**src/rtl/bcd_pkg.sv**
```systemverilog
// Shared constants for the BCD up/down counter slice.
//   BCD_W        : bits per BCD digit
//   SEG_0..SEG_9 : active-low seven-segment patterns, bit order {g,f,e,d,c,b,a}
//   SEG_BLANK    : all segments off (used for non-decimal codes)
//   bcd_sat()    : clamps a nibble to a legal BCD digit (>9 becomes 9)
package bcd_pkg;
    localparam int BCD_W = 4;

    localparam logic [6:0] SEG_0     = 7'b1000000;
    localparam logic [6:0] SEG_1     = 7'b1111001;
    localparam logic [6:0] SEG_2     = 7'b0100100;
    localparam logic [6:0] SEG_3     = 7'b0110000;
    localparam logic [6:0] SEG_4     = 7'b0011001;
    localparam logic [6:0] SEG_5     = 7'b0010010;
    localparam logic [6:0] SEG_6     = 7'b0000010;
    localparam logic [6:0] SEG_7     = 7'b1111000;
    localparam logic [6:0] SEG_8     = 7'b0000000;
    localparam logic [6:0] SEG_9     = 7'b0010000;
    localparam logic [6:0] SEG_BLANK = 7'b1111111;

    function automatic logic [BCD_W-1:0] bcd_sat(input logic [BCD_W-1:0] d);
        return (d > 4'd9) ? 4'd9 : d;
    endfunction
endpackage

```
**src/rtl/bcd_updown_counter_if.sv**
```systemverilog
// Control/status bundle of the BCD up/down counter.
//   master : drives enable, dir, oneshot, load, load_val; observes bcd, tc, done, seg
//   slave  : the counter itself
interface bcd_updown_counter_if #(
    parameter int DIGITS = 2
);
    logic                  enable;
    logic                  dir;
    logic                  oneshot;
    logic                  load;
    logic [4*DIGITS-1:0]   load_val;
    logic [4*DIGITS-1:0]   bcd;
    logic                  tc;
    logic                  done;
    logic [7*DIGITS-1:0]   seg;

    modport master (
        output enable, dir, oneshot, load, load_val,
        input  bcd, tc, done, seg
    );

    modport slave (
        input  enable, dir, oneshot, load, load_val,
        output bcd, tc, done, seg
    );
endinterface

```
**src/rtl/seg7_decoder.sv**
```systemverilog
// One BCD digit to active-low seven-segment pattern {g..a}.
//   digit : 4-bit BCD code
//   seg   : segment pattern, blank for codes above 9
module seg7_decoder
    import bcd_pkg::*;
(
    input  logic [BCD_W-1:0] digit,
    output logic [6:0]       seg
);
    always_comb begin
        case (digit)
            4'd0:    seg = SEG_0;
            4'd1:    seg = SEG_1;
            4'd2:    seg = SEG_2;
            4'd3:    seg = SEG_3;
            4'd4:    seg = SEG_4;
            4'd5:    seg = SEG_5;
            4'd6:    seg = SEG_6;
            4'd7:    seg = SEG_7;
            4'd8:    seg = SEG_8;
            4'd9:    seg = SEG_9;
            default: seg = SEG_BLANK;
        endcase
    end
endmodule

```
**src/rtl/bcd_updown_counter.sv**
```systemverilog
// Multi-digit BCD up/down counter with prescaler, wrap or one-shot stop,
// synchronous load and optional seven-segment output.
//   CLOCK_50 : clock, rising edge
//   reset    : asynchronous active-low reset
//   bus      : bcd_updown_counter_if.slave (enable, dir, oneshot, load,
//              load_val in; bcd, tc, done, seg out)
// Macro BCD_SEG_DECODE_EN: when defined, one seg7_decoder per digit drives
// seg; otherwise seg is tied to all-ones.
module bcd_updown_counter
    import bcd_pkg::*;
#(
    parameter int DIGITS   = 2,
    parameter int TICK_DIV = 50000000
) (
    input  logic CLOCK_50,
    input  logic reset,
    bcd_updown_counter_if.slave bus
);
    localparam int             PW   = (TICK_DIV > 1) ? $clog2(TICK_DIV) : 1;
    localparam logic [PW-1:0]  PMAX = PW'(TICK_DIV - 1);

    logic [PW-1:0]                    presc;
    logic [DIGITS-1:0][BCD_W-1:0]     cnt, cnt_nxt, ld_sat, term;
    logic                             tick, at_term, nxt_term, carry;
    logic                             tc_q, done_q;

    assign tick = bus.enable && (presc == PMAX);

    // Decimal step with ripple carry/borrow; all-9s+1 and all-0s-1 wrap naturally.
    always_comb begin
        cnt_nxt = cnt;
        carry   = 1'b1;
        for (int i = 0; i < DIGITS; i++) begin
            term[i] = bus.dir ? 4'd9 : 4'd0;
            if (carry) begin
                if (bus.dir) begin
                    if (cnt[i] == 4'd9) cnt_nxt[i] = 4'd0;
                    else begin
                        cnt_nxt[i] = cnt[i] + 4'd1;
                        carry      = 1'b0;
                    end
                end else begin
                    if (cnt[i] == 4'd0) cnt_nxt[i] = 4'd9;
                    else begin
                        cnt_nxt[i] = cnt[i] - 4'd1;
                        carry      = 1'b0;
                    end
                end
            end
        end
    end

    assign at_term  = (cnt == term);
    assign nxt_term = (cnt_nxt == term);

    for (genvar g = 0; g < DIGITS; g++) begin : g_ld
        assign ld_sat[g] = bcd_sat(bus.load_val[g*4 +: 4]);
    end

    always_ff @(posedge CLOCK_50 or negedge reset) begin
        if (!reset) begin
            presc  <= '0;
            cnt    <= '0;
            tc_q   <= 1'b0;
            done_q <= 1'b0;
        end else begin
            tc_q <= 1'b0;
            if (bus.load) begin
                cnt    <= ld_sat;
                presc  <= '0;
                done_q <= 1'b0;
            end else if (bus.enable) begin
                presc <= (presc == PMAX) ? '0 : presc + PW'(1);
                if (tick && !done_q) begin
                    if (bus.oneshot) begin
                        // Already sitting at the terminal: hold without pulsing.
                        if (!at_term) begin
                            cnt <= cnt_nxt;
                            if (nxt_term) begin
                                tc_q   <= 1'b1;
                                done_q <= 1'b1;
                            end
                        end
                    end else begin
                        cnt  <= cnt_nxt;
                        tc_q <= at_term;
                    end
                end
            end
        end
    end

    assign bus.bcd  = cnt;
    assign bus.tc   = tc_q;
    assign bus.done = done_q;

`ifdef BCD_SEG_DECODE_EN
    logic [DIGITS-1:0][6:0] seg_w;
    for (genvar g = 0; g < DIGITS; g++) begin : g_seg
        seg7_decoder u_seg (
            .digit (cnt[g]),
            .seg   (seg_w[g])
        );
    end
    assign bus.seg = seg_w;
`else
    assign bus.seg = '1;
`endif
endmodule

```
**src/flat_wrapper.sv**
```systemverilog
// flat-port wrapper written by rule: the top's interface ports become plain ports
module bcd_updown_counter_flat import bcd_pkg::*;
#(
    parameter int DIGITS   = 2,
    parameter int TICK_DIV = 50000000
)
  (CLOCK_50, reset, bus_enable, bus_dir, bus_oneshot, bus_load, bus_load_val, bus_bcd, bus_tc, bus_done, bus_seg);
  bcd_updown_counter_if #(.DIGITS(DIGITS)) bus_i ();
  input  logic CLOCK_50;
  input  logic reset;
  input wire logic [$bits(bus_i.enable)-1:0] bus_enable;
  input wire logic [$bits(bus_i.dir)-1:0] bus_dir;
  input wire logic [$bits(bus_i.oneshot)-1:0] bus_oneshot;
  input wire logic [$bits(bus_i.load)-1:0] bus_load;
  input wire logic [$bits(bus_i.load_val)-1:0] bus_load_val;
  output wire logic [$bits(bus_i.bcd)-1:0] bus_bcd;
  output wire logic [$bits(bus_i.tc)-1:0] bus_tc;
  output wire logic [$bits(bus_i.done)-1:0] bus_done;
  output wire logic [$bits(bus_i.seg)-1:0] bus_seg;
  assign bus_i.enable = bus_enable;
  assign bus_i.dir = bus_dir;
  assign bus_i.oneshot = bus_oneshot;
  assign bus_i.load = bus_load;
  assign bus_i.load_val = bus_load_val;
  assign bus_bcd = bus_i.bcd;
  assign bus_tc = bus_i.tc;
  assign bus_done = bus_i.done;
  assign bus_seg = bus_i.seg;
  bcd_updown_counter #(.DIGITS(DIGITS), .TICK_DIV(TICK_DIV)) u_core (.CLOCK_50(CLOCK_50), .reset(reset), .bus(bus_i));
endmodule
```
**config.mk**
```make
export PLATFORM = asap7
export DESIGN_NAME = bcd_updown_counter_flat
export DESIGN_NICKNAME = d
export VERILOG_FILES = /design/src/rtl/bcd_pkg.sv /design/src/rtl/bcd_updown_counter_if.sv /design/src/rtl/seg7_decoder.sv /design/src/rtl/bcd_updown_counter.sv /design/src/flat_wrapper.sv
export SDC_FILE = /design/constraint.sdc
export NUM_CORES = 1
export LEC_CHECK = 0
export ABC_AREA = 1
export BUFFER_PORTS_ARGS = -buffer_cell BUFx4_ASAP7_75t_R
export CAP_MARGIN = 20
export CORE_UTILIZATION = 45
export CORNER = WC
export CTS_CLUSTER_SIZE = 8
export DETAILED_ROUTE_END_ITERATION = 8
export MAX_ROUTING_LAYER = M5
export PLACE_DENSITY = 0.66
export SKIP_LAST_GASP = 1
export SLEW_MARGIN = 20
export SYNTH_ARGS = -nofsm -noshare
export SYNTH_HDL_FRONTEND = slang
export SYNTH_SLANG_ARGS = --single-unit
```
**constraint.sdc**
```tcl
# times in ps, capacitances in fF
create_clock -name CLOCK_50 -period 670 [get_ports CLOCK_50]
set_input_delay 0 -clock CLOCK_50 [delete_from_list [all_inputs] [get_ports CLOCK_50]]
set_output_delay 0 -clock CLOCK_50 [all_outputs]
set_load 2 [all_outputs]
```
==> results of run 1 <==
[worst paths after layout]
path,slack (ps),startpoint,to,cells after the start
max reg2reg,142,u_core.bus.bcd[0]$_DFFE_PN0P_,u_core.bus.bcd[5]$_DFFE_PN0P_,10
min in group asynchronous,8,reset,u_core.presc[16]$_DFFE_PN0P_,5
max in group asynchronous,530,reset,u_core.presc[2]$_DFFE_PN0P_,7
min reg2reg,97,u_core.presc[7]$_DFFE_PN0P_,u_core.presc[7]$_DFFE_PN0P_,1
min,5,bus_load,u_core.presc[5]$_DFFE_PN0P_,3
max,142,u_core.bus.bcd[0]$_DFFE_PN0P_,u_core.bus.bcd[5]$_DFFE_PN0P_,10
[cells by family (layout without fill, tap and decap cells)]
kind of cell	count (synthesis)	in the layout	synth area share, %
XOR/XNOR	3	3	1.10
AND/OR/NAND/NOR	144	144	31.7
AO/OA/AOI/OAI	89	89	23.6
flip-flops	36	36	31.2
buffers and inverters	93	116	12.3
other	1	50	0.100
[metrics by stage]
step	hold slack, ps	utilization (%)	setup slack [ps]	power (uW)	std cells
finish	5.42	52.9	142	110	510
floorplan	-28.2	-	218	74.6	415
detailed placement	35.8	50.2	161	80.6	480
global route	3.43	52.9	120	115	510
CTS	3.31	52.3	143	110	506
global placement	35.8	50.2	166	80.3	480
[worst max-delay path, delay by kind of cell, from the launching register on]
family,cells,cell delay (ps)
AOI/OAI and AO/OA,5,148
buffers and inverters,2,73
DFF,1,155
and+or+nand+nor,3,118
[routing by layer]
layer  global-route usage [%]  share of wire, %  up-vias
M7                          -                 0        -
M3                       13.6                47      146
M1                          -                 -     1238
M4                       1.51               7.8       33
M2                       17.9                41     1658
M5                       1.87               3.3        0
M6                          -                 0        0
[layout by cell type (no fill, tap or decap), types with 5 or more instances in the layout]
cell and count:
BUFx2 28, NOR2x1 43, DFFASRHQNx1 36, TIEHIx1 50, INVx1 54, NAND2x2 5, BUFx4 23, NAND2x1 42
AO21x1 13, OA21x2 9, OR3x1 8, AND2x2 12, INVx2 5, AND3x1 15, NAND3x1 9, OAI21x1 37
AOI21x1 18
[repair_timing]
action | in CTS | in global routing
gates resized for setup | 0 | 0
endpoints found under the hold margin | 49 | 6
hold buffers | 18 | 2
setup buffers | 0 | 0
setup endpoints to repair | 0 | 0
[cell type report]
cell class,count,area share (%)
multi-input cells,236,48.7
flip-flops and latches,36,27.0
repair buffers,46,8.55
inverters,62,5.86
tie cells,50,4.33
well taps,72,4.16
clock buffers,8,1.36
[state kept, by name (all words and copies together) (netlist names)]
name	flops
u_core.bus.bcd	8
u_core.bus.tc	1
u_core.presc	26
u_core.bus.done	1
[where the power goes]
group / switching [uW] / internal, uW / leakage (uW) / total [uW]
clock network: 15.6 / 12.1 / 0.00990 / 27.7
logic: 25.6 / 18.4 / 0.408 / 44.4
registers: 5.54 / 32.2 / 0.0690 / 37.8
total: 46.7 / 62.7 / 0.487 / 110
==> flow_summary.yaml, run 1 <==
run_status:
  status: "finished clean"
setup_path:
  worstPathArrival_ps: 573
  cp-end-kind: "flip-flop"
  critPathMaxStageDelay_ps: 155
  crit_top_cell: "OAI21x1"
  critPathMaxFanout: 6
  path_class: "reg2reg"
  cp.required_ps: 715
  worstSetupStartpointType: "flip-flop"
  path_cells: "NAND2x2 > OAI21x1 > NAND2x2 > NAND2x1 > OAI21x1 > OAI22x1 > BUFx2 > OAI21x1 > BUFx2 > OAI21x1"
  slowest_stage: "DFFASRHQNx1"
sta:
  max_freq_mhz: 1900
  worst_pin_slew_ps: 191
  tns_ps: 0
  worst_slew_margin_rel_pct: 40.4
  slew_viol_final: 0
  finalSetupViolCount: 0
  fin_worst_skew_ps: 8.65
  rsz0062_at_grt: "false"
  hold_violations: 0
  min_period_ps: 528
  period_share_pct: 78.8
synth:
  synth_top_area_cell: "DFFASRHQNx1"
  synth_top_flop_cell: "DFFASRHQNx1"
  yosys_warnings: 1
  ys_types: 34
  avgSynthCellArea_um2: 0.119
  ys_ff_latch: 36
  ys_top_cells_by_count: "INVx1, NOR2x1, NAND2x1"
  synth_top_area_share_pct: 31.2
  async_flop_share_pct: 100
  synth_most_common_cell: "INVx1"
  syn_area_um2: 43.7
  synth_area_leaders: "DFFASRHQNx1, OAI21x1, NOR2x1, NAND2x1, INVx1"
  postSynthCellCount: 366
  synth-seq-area-share_pct: 31.2
routing:
  via_per_inst: 6.03
  drt-total-wl_um: 779
  m2_length_um: 321
  drt_iter0_drc: 116
  dr.pass1.iters: 3
  drtAntennaViolNets: 0
  wl_m4_um: 61
  num_vias: 3075
  route.m3.wl_um: 369
  drc: 0
  wl_per_cell_um: 1.53
clock_network:
  worst_setup_hold_path_clk_slew_ps: 50
  root_buffer: "BUFx2"
  clk_latency_ps: 78
  clk_path_buf_depth: 2
  clkSinkCount: 36
  numCtsBuffers: 5
  cts_tree: "done"
  htree_levels: 2
cells_and_area:
  fin_area_um2: 50.5
  layout.area.seq_um2: 13.6
  syn_to_final_growth_pct: 15.6
  multiInputGateArea_um2: 24.6
  drive_above_1_share_pct: 22.6
  final_nets: 451
  n_antenna_cell: 0
  nFillCells: 537
placed_design:
  dp_hpwl_um: 606
  dpl_cell_area_um2: 47.9
  place_congestion: 0.631
  port-buffer-count: 23
floorplanning:
  initial_utilization_pct: 45.7
  rows: 36
  chipWidth_um: 11.9
  dieHeight_um: 11.9
  coreArea_um2: 95.5
  io_pins: 38
  fp.dieArea_um2: 141
pwr:
  leakagePower_uw: 0.487
  vdd_ir_drop_max_uv: 785
  powerDensity_nw_per_um2: 2180
global_routing:
  grt_max_degree: 37
  grt_pass1_vias: 2789
  grt_overflow: 0
  grt_pass1_wl_mm: 1.31
  grt_usage_pct: 9.28
job:
  cap_violations: 0
min_path:
  hold_class: "in2reg"
(Power assumes the default switching activity.)
==> inputs of run 2 (changes only) <==
==> constraint.sdc (replaced) <==
# times in ps, capacitances in fF
create_clock -name CLOCK_50 -period 530 [get_ports CLOCK_50]
set_input_delay 0 -clock CLOCK_50 [delete_from_list [all_inputs] [get_ports CLOCK_50]]
set_output_delay 0 -clock CLOCK_50 [all_outputs]
set_load 2 [all_outputs]
==> flow_summary.yaml, run 2 (synthesis results as in run 1) <==
clock_network:
  cts_tree: "done"
  cts-resized-gates: 0
  clk_latency_ps: 78
  worst_setup_hold_path_clk_slew_ps: 50
  clk_path_buf_depth: 2
  post_cts.repair.setup_buffers: 0
  numCtsBuffers: 5
  root_buffer: "BUFx2"
  htree_levels: 2
  clkSinkCount: 36
cells_and_area:
  fin_area_um2: 51.2
  n_antenna_cell: 0
  syn_to_final_growth_pct: 17.1
  final_cell_mix: "INVx1, TIEHIx1, NOR2x1"
  layout_commonest_cell: "INVx1"
  regMostFlops: "u_core.presc"
  drive_above_1_share_pct: 24.0
  largest_reg_flops: 26
  final_nets: 460
  final_util_pct: 53.6
routing:
  drc: 0
  drt-total-wl_um: 774
  dr.pass1.iters: 3
  num_vias: 3130
  drtAntennaViolNets: 0
  via_per_inst: 6.04
  wl_per_cell_um: 1.49
  drt_iter0_drc: 35
setup_path:
  r2r-start: "u_core.bus.bcd[0]$_DFFE_PN0P_"
  reg2reg_slack_ps: 43
  cp.required_ps: 577
  critPathMaxStageDelay_ps: 144
  crit_top_cell: "OAI21x1"
  reg2reg_depth: 11
  cp-end-kind: "flip-flop"
  worstSetupStartpointType: "flip-flop"
  path_class: "reg2reg"
  slowest_stage: "DFFASRHQNx1"
  path_cells: "INVx6 > NAND2x1 > OAI21x1 > NAND2x2 > INVx1 > AOI21x1 > OAI22x1 > BUFx2 > OAI21x1 > BUFx2 > OAI21x1"
  worstPathArrival_ps: 535
  critPathMaxFanout: 6
  reg2reg_to: "u_core.bus.bcd[6]$_DFFE_PN0P_"
sta:
  max_freq_mhz: 2050
  worst_slew_margin_rel_pct: 58.4
  min_period_ps: 487
  finalSetupViolCount: 0
  tns_ps: 0
  hold_violations: 0
  fin_worst_skew_ps: 9.10
  rsz0062_at_grt: "false"
  period_share_pct: 91.9
  slew_viol_final: 0
  worst_pin_slew_ps: 133
global_routing:
  grt_max_degree: 37
  grt_overflow: 0
  grt_usage_pct: 9.16
  grt_pass1_vias: 2853
  grt_pass1_wl_mm: 1.29
floorplanning:
  fp.dieArea_um2: 141
  rows: 36
  dieHeight_um: 11.9
  initial_utilization_pct: 45.7
  coreArea_um2: 95.5
  io_pins: 38
  chipWidth_um: 11.9
pwr:
  vdd_ir_drop_max_uv: 946
  powerDensity_nw_per_um2: 2780
  leakagePower_uw: 0.498
  total_power_uw: 142
run_status:
  status: "finished clean"
placed_design:
  port-buffer-count: 23
  place_congestion: 0.586
  dp_hpwl_um: 606
  dpl_cell_area_um2: 48.5
job:
  cap_violations: 0
min_path:
  hold_class: "in2async"
run 2: worst max path at each step:
stage,end,startpoint,cells past startpoint
floorplan,u_core.bus.bcd[7]$_DFFE_PN0P_,u_core.bus.bcd[1]$_DFFE_PN0P_,8
global placement,u_core.presc[7]$_DFFE_PN0P_,u_core.presc[0]$_DFFE_PN0P_,9
detailed placement,u_core.presc[7]$_DFFE_PN0P_,u_core.presc[0]$_DFFE_PN0P_,9
CTS,u_core.bus.bcd[6]$_DFFE_PN0P_,u_core.bus.bcd[0]$_DFFE_PN0P_,11
global route,u_core.bus.bcd[6]$_DFFE_PN0P_,u_core.bus.bcd[0]$_DFFE_PN0P_,11
finish,u_core.bus.bcd[6]$_DFFE_PN0P_,u_core.bus.bcd[0]$_DFFE_PN0P_,11
run 2: layout make-up:
type	instances	area, um^2
Clock buffer	7	0.714
Tie cell	50	2.19
Tap cell	72	2.10
Fill cell	555	44.4
Inverter	62	2.96
Timing Repair Buffer	55	4.94
Sequential cell	36	13.6
Multi-Input combinational cell	236	24.6
run 2: worst max-delay path, delay by kind of cell (launching register included):
kind / cells / cell delay, ps
compound gates: 5 / 127
buf+inv: 4 / 129
flops: 1 / 144
simple gates: 2 / 57
run 2: where the power goes:
group | switching (uW) | internal (uW)
Sequential | 5.32 | 40.7
Clock | 19.5 | 17.4
Combinational | 34.5 | 24.3
run 2: repair_timing:
| action | in CTS | in global routing |
|---|---|---|
| setup endpoints to repair | 0 | 0 |
| endpoints found under the hold margin | 49 | 5 |
| hold buffers | 19 | 2 |
run 2: per-layer routing:
metal,wire (um),global-route usage [%]
M2,325,17.5
M3,367,13.3
M4,54,1.66
M5,26,1.90
M6,0,-
M7,0,-
run 2: through the flow:
step	hold slack [ps]	instances	setup WS (ps)
2_1_floorplan	-28.2	415	78.1
3_3_place_gp	35.4	488	49.4
3_5_place_dp	35.8	488	49.2
4_1_cts	8.94	514	42.6
5_1_grt	5.64	518	21.3
6_report	8.30	518	42.8
==> inputs of run 3 (changes only) <==
--- a/config.mk
+++ b/config.mk
@@ -12,6 +12,7 @@
 export CORNER = WC
 export CTS_CLUSTER_SIZE = 8
 export DETAILED_ROUTE_END_ITERATION = 8
+export GPL_TIMING_DRIVEN = 0
 export MAX_ROUTING_LAYER = M5
 export PLACE_DENSITY = 0.66
 export SKIP_LAST_GASP = 1
==> flow_summary.yaml, run 3 (synthesis results as in run 1) <==
run_status:
  status: "finished clean"
setup_path:
  critPathBufInv: 0
  cp.required_ps: 580
  slowest_stage: "DFFASRHQNx1"
  critPathMaxFanout: 8
  crit_top_cell: "NAND2x2"
  reg2reg_to: "u_core.bus.bcd[7]$_DFFE_PN0P_"
  reg2reg_slack_ps: 37
  crit_family: "simple AND/OR/NAND/NOR gates"
  critPathMaxStageDelay_ps: 139
  critical_path_depth: 8
  worstSetupStartpointType: "flip-flop"
  path_cells: "NAND2x2 > OAI21x1 > NAND2x2 > OR3x1 > NAND2x2 > NAND2x2 > NOR2x2 > NOR2x2"
  reg2reg_depth: 8
  cp-startpoint: "u_core.bus.bcd[1]$_DFFE_PN0P_"
  cp-end-kind: "flip-flop"
  worstPathArrival_ps: 543
  path_class: "reg2reg"
  cp-endpoint: "u_core.bus.bcd[7]$_DFFE_PN0P_"
  r2r-start: "u_core.bus.bcd[1]$_DFFE_PN0P_"
clock_network:
  worst_setup_hold_path_clk_slew_ps: 56
  clk_latency_ps: 80
  postCtsHoldBufs: 15
  htree_levels: 2
  cts-resized-gates: 0
  post_cts.repair.setup_buffers: 0
  clk_path_buf_depth: 2
  root_buffer: "BUFx2"
  clkSinkCount: 36
  cts_tree: "done"
  numCtsBuffers: 5
floorplanning:
  io_pins: 38
  initial_utilization_pct: 45.7
  chipWidth_um: 11.9
  coreArea_um2: 95.5
  dieHeight_um: 11.9
  fp.dieArea_um2: 141
  rows: 36
sta:
  max_freq_mhz: 2030
  min_period_ps: 493
  fin_worst_skew_ps: 10.9
  worst_pin_slew_ps: 105
  setup_slack_ps: 37.0
  slew_viol_final: 0
  rsz0062_at_grt: "false"
  finalSetupViolCount: 0
  tns_ps: 0
  worst_slew_margin_rel_pct: 67.2
  period_share_pct: 93.0
  hold_violations: 0
global_routing:
  grt_usage_pct: 9.13
  grt_pass1_wl_mm: 1.30
  grt_overflow: 0
  grt_max_degree: 37
  grt_pass1_vias: 2982
placed_design:
  place_inst: 509
  pre_cts_ws_ps: 42.7
  port-buffer-count: 22
  place_congestion: 0.601
  dp_hpwl_um: 612
job:
  cap_violations: 0
routing:
  via_per_inst: 5.93
  wl_per_cell_um: 1.42
  dr.pass1.iters: 2
  drc: 0
  num_vias: 3180
  drtAntennaViolNets: 0
  drt_iter0_drc: 22
  drt-total-wl_um: 763
cells_and_area:
  layout_commonest_cell: "INVx1"
  regMostFlops: "u_core.presc"
  syn_to_final_growth_pct: 20.7
  final_nets: 477
  n_antenna_cell: 0
  final_cell_mix: "INVx1, TIEHIx1, BUFx2"
  layoutNonFillerInstCount: 536
  largest_reg_flops: 26
  drive_above_1_share_pct: 26.9
pwr:
  powerDensity_nw_per_um2: 2880
  vdd_ir_drop_max_uv: 918
  leakagePower_uw: 0.531
min_path:
  hold_class: "in2async"
-- run 3: cell count changes in the layout (fill, tap and decap cells not counted) --
cell | before | now
BUFx6f | 0 | 3
BUFx4 | 23 | 22
BUFx2 | 35 | 49
BUFx8 | 2 | 1
BUFx10 | 2 | 3
BUFx3 | 0 | 2
-- run 3: worst min path at each step --
stage,startpoint,end,cells past startpoint
2_1_floorplan,reset,u_core.bus.bcd[0]$_DFFE_PN0P_,0
3_3_place_gp,reset,u_core.presc[19]$_DFFE_PN0P_,1
3_5_place_dp,reset,u_core.presc[17]$_DFFE_PN0P_,1
4_1_cts,bus_enable,u_core.presc[11]$_DFFE_PN0P_,4
5_1_grt,reset,u_core.presc[19]$_DFFE_PN0P_,5
6_report,reset,u_core.presc[19]$_DFFE_PN0P_,5
-- run 3: area by class of cell --
cell class | instances | area, um^2
Fill cell | 582 | 42.8
Timing Repair Buffer | 41 | 3.83
Clock buffer | 8 | 0.948
Buffer | 31 | 2.43
Multi-Input combinational cell | 236 | 24.6
Tie cell | 50 | 2.19
Sequential cell | 36 | 13.6
Inverter | 62 | 2.96
Tap cell | 72 | 2.10
-- run 3: through the flow --
| step | hold WS (ps) | total power [uW] | util (%) | area, um^2 |
|---|---|---|---|---|
| detailed placement | 35.5 | 106 | 52.5 | 50.2 |
| floorplan | -28.2 | 94.2 | - | 45.8 |
| CTS | 5.30 | 152 | 54.7 | 52.2 |
| global placement | 35.5 | 105 | 52.5 | 50.2 |
| global route | 2.42 | 159 | 55.2 | 52.7 |
| finish | 6.03 | 152 | 55.2 | 52.7 |
-- run 3: layer usage --
| metal | up-vias | wire (um) | GRT usage (%) |
|---|---|---|---|
| M1 | 1290 | - | - |
| M2 | 1742 | 327 | 17.3 |
| M3 | 119 | 356 | 13.5 |
| M4 | 29 | 51 | 1.63 |
| M5 | 0 | 27 | 1.90 |
| M6 | 0 | 0 | - |
| M7 | - | 0 | - |
-- run 3: report_power, final --
| group | total (uW) | internal (uW) | switching (uW) |
|---|---|---|---|
| Sequential | 42.3 | 40.7 | 1.59 |
| Combinational | 64.8 | 26.1 | 38.3 |
| Clock | 44.9 | 24.8 | 20.1 |
-- run 3: worst min-delay path, delay by kind of cell --
family                 cells  cell delay [ps]
buffers and inverters      5              139
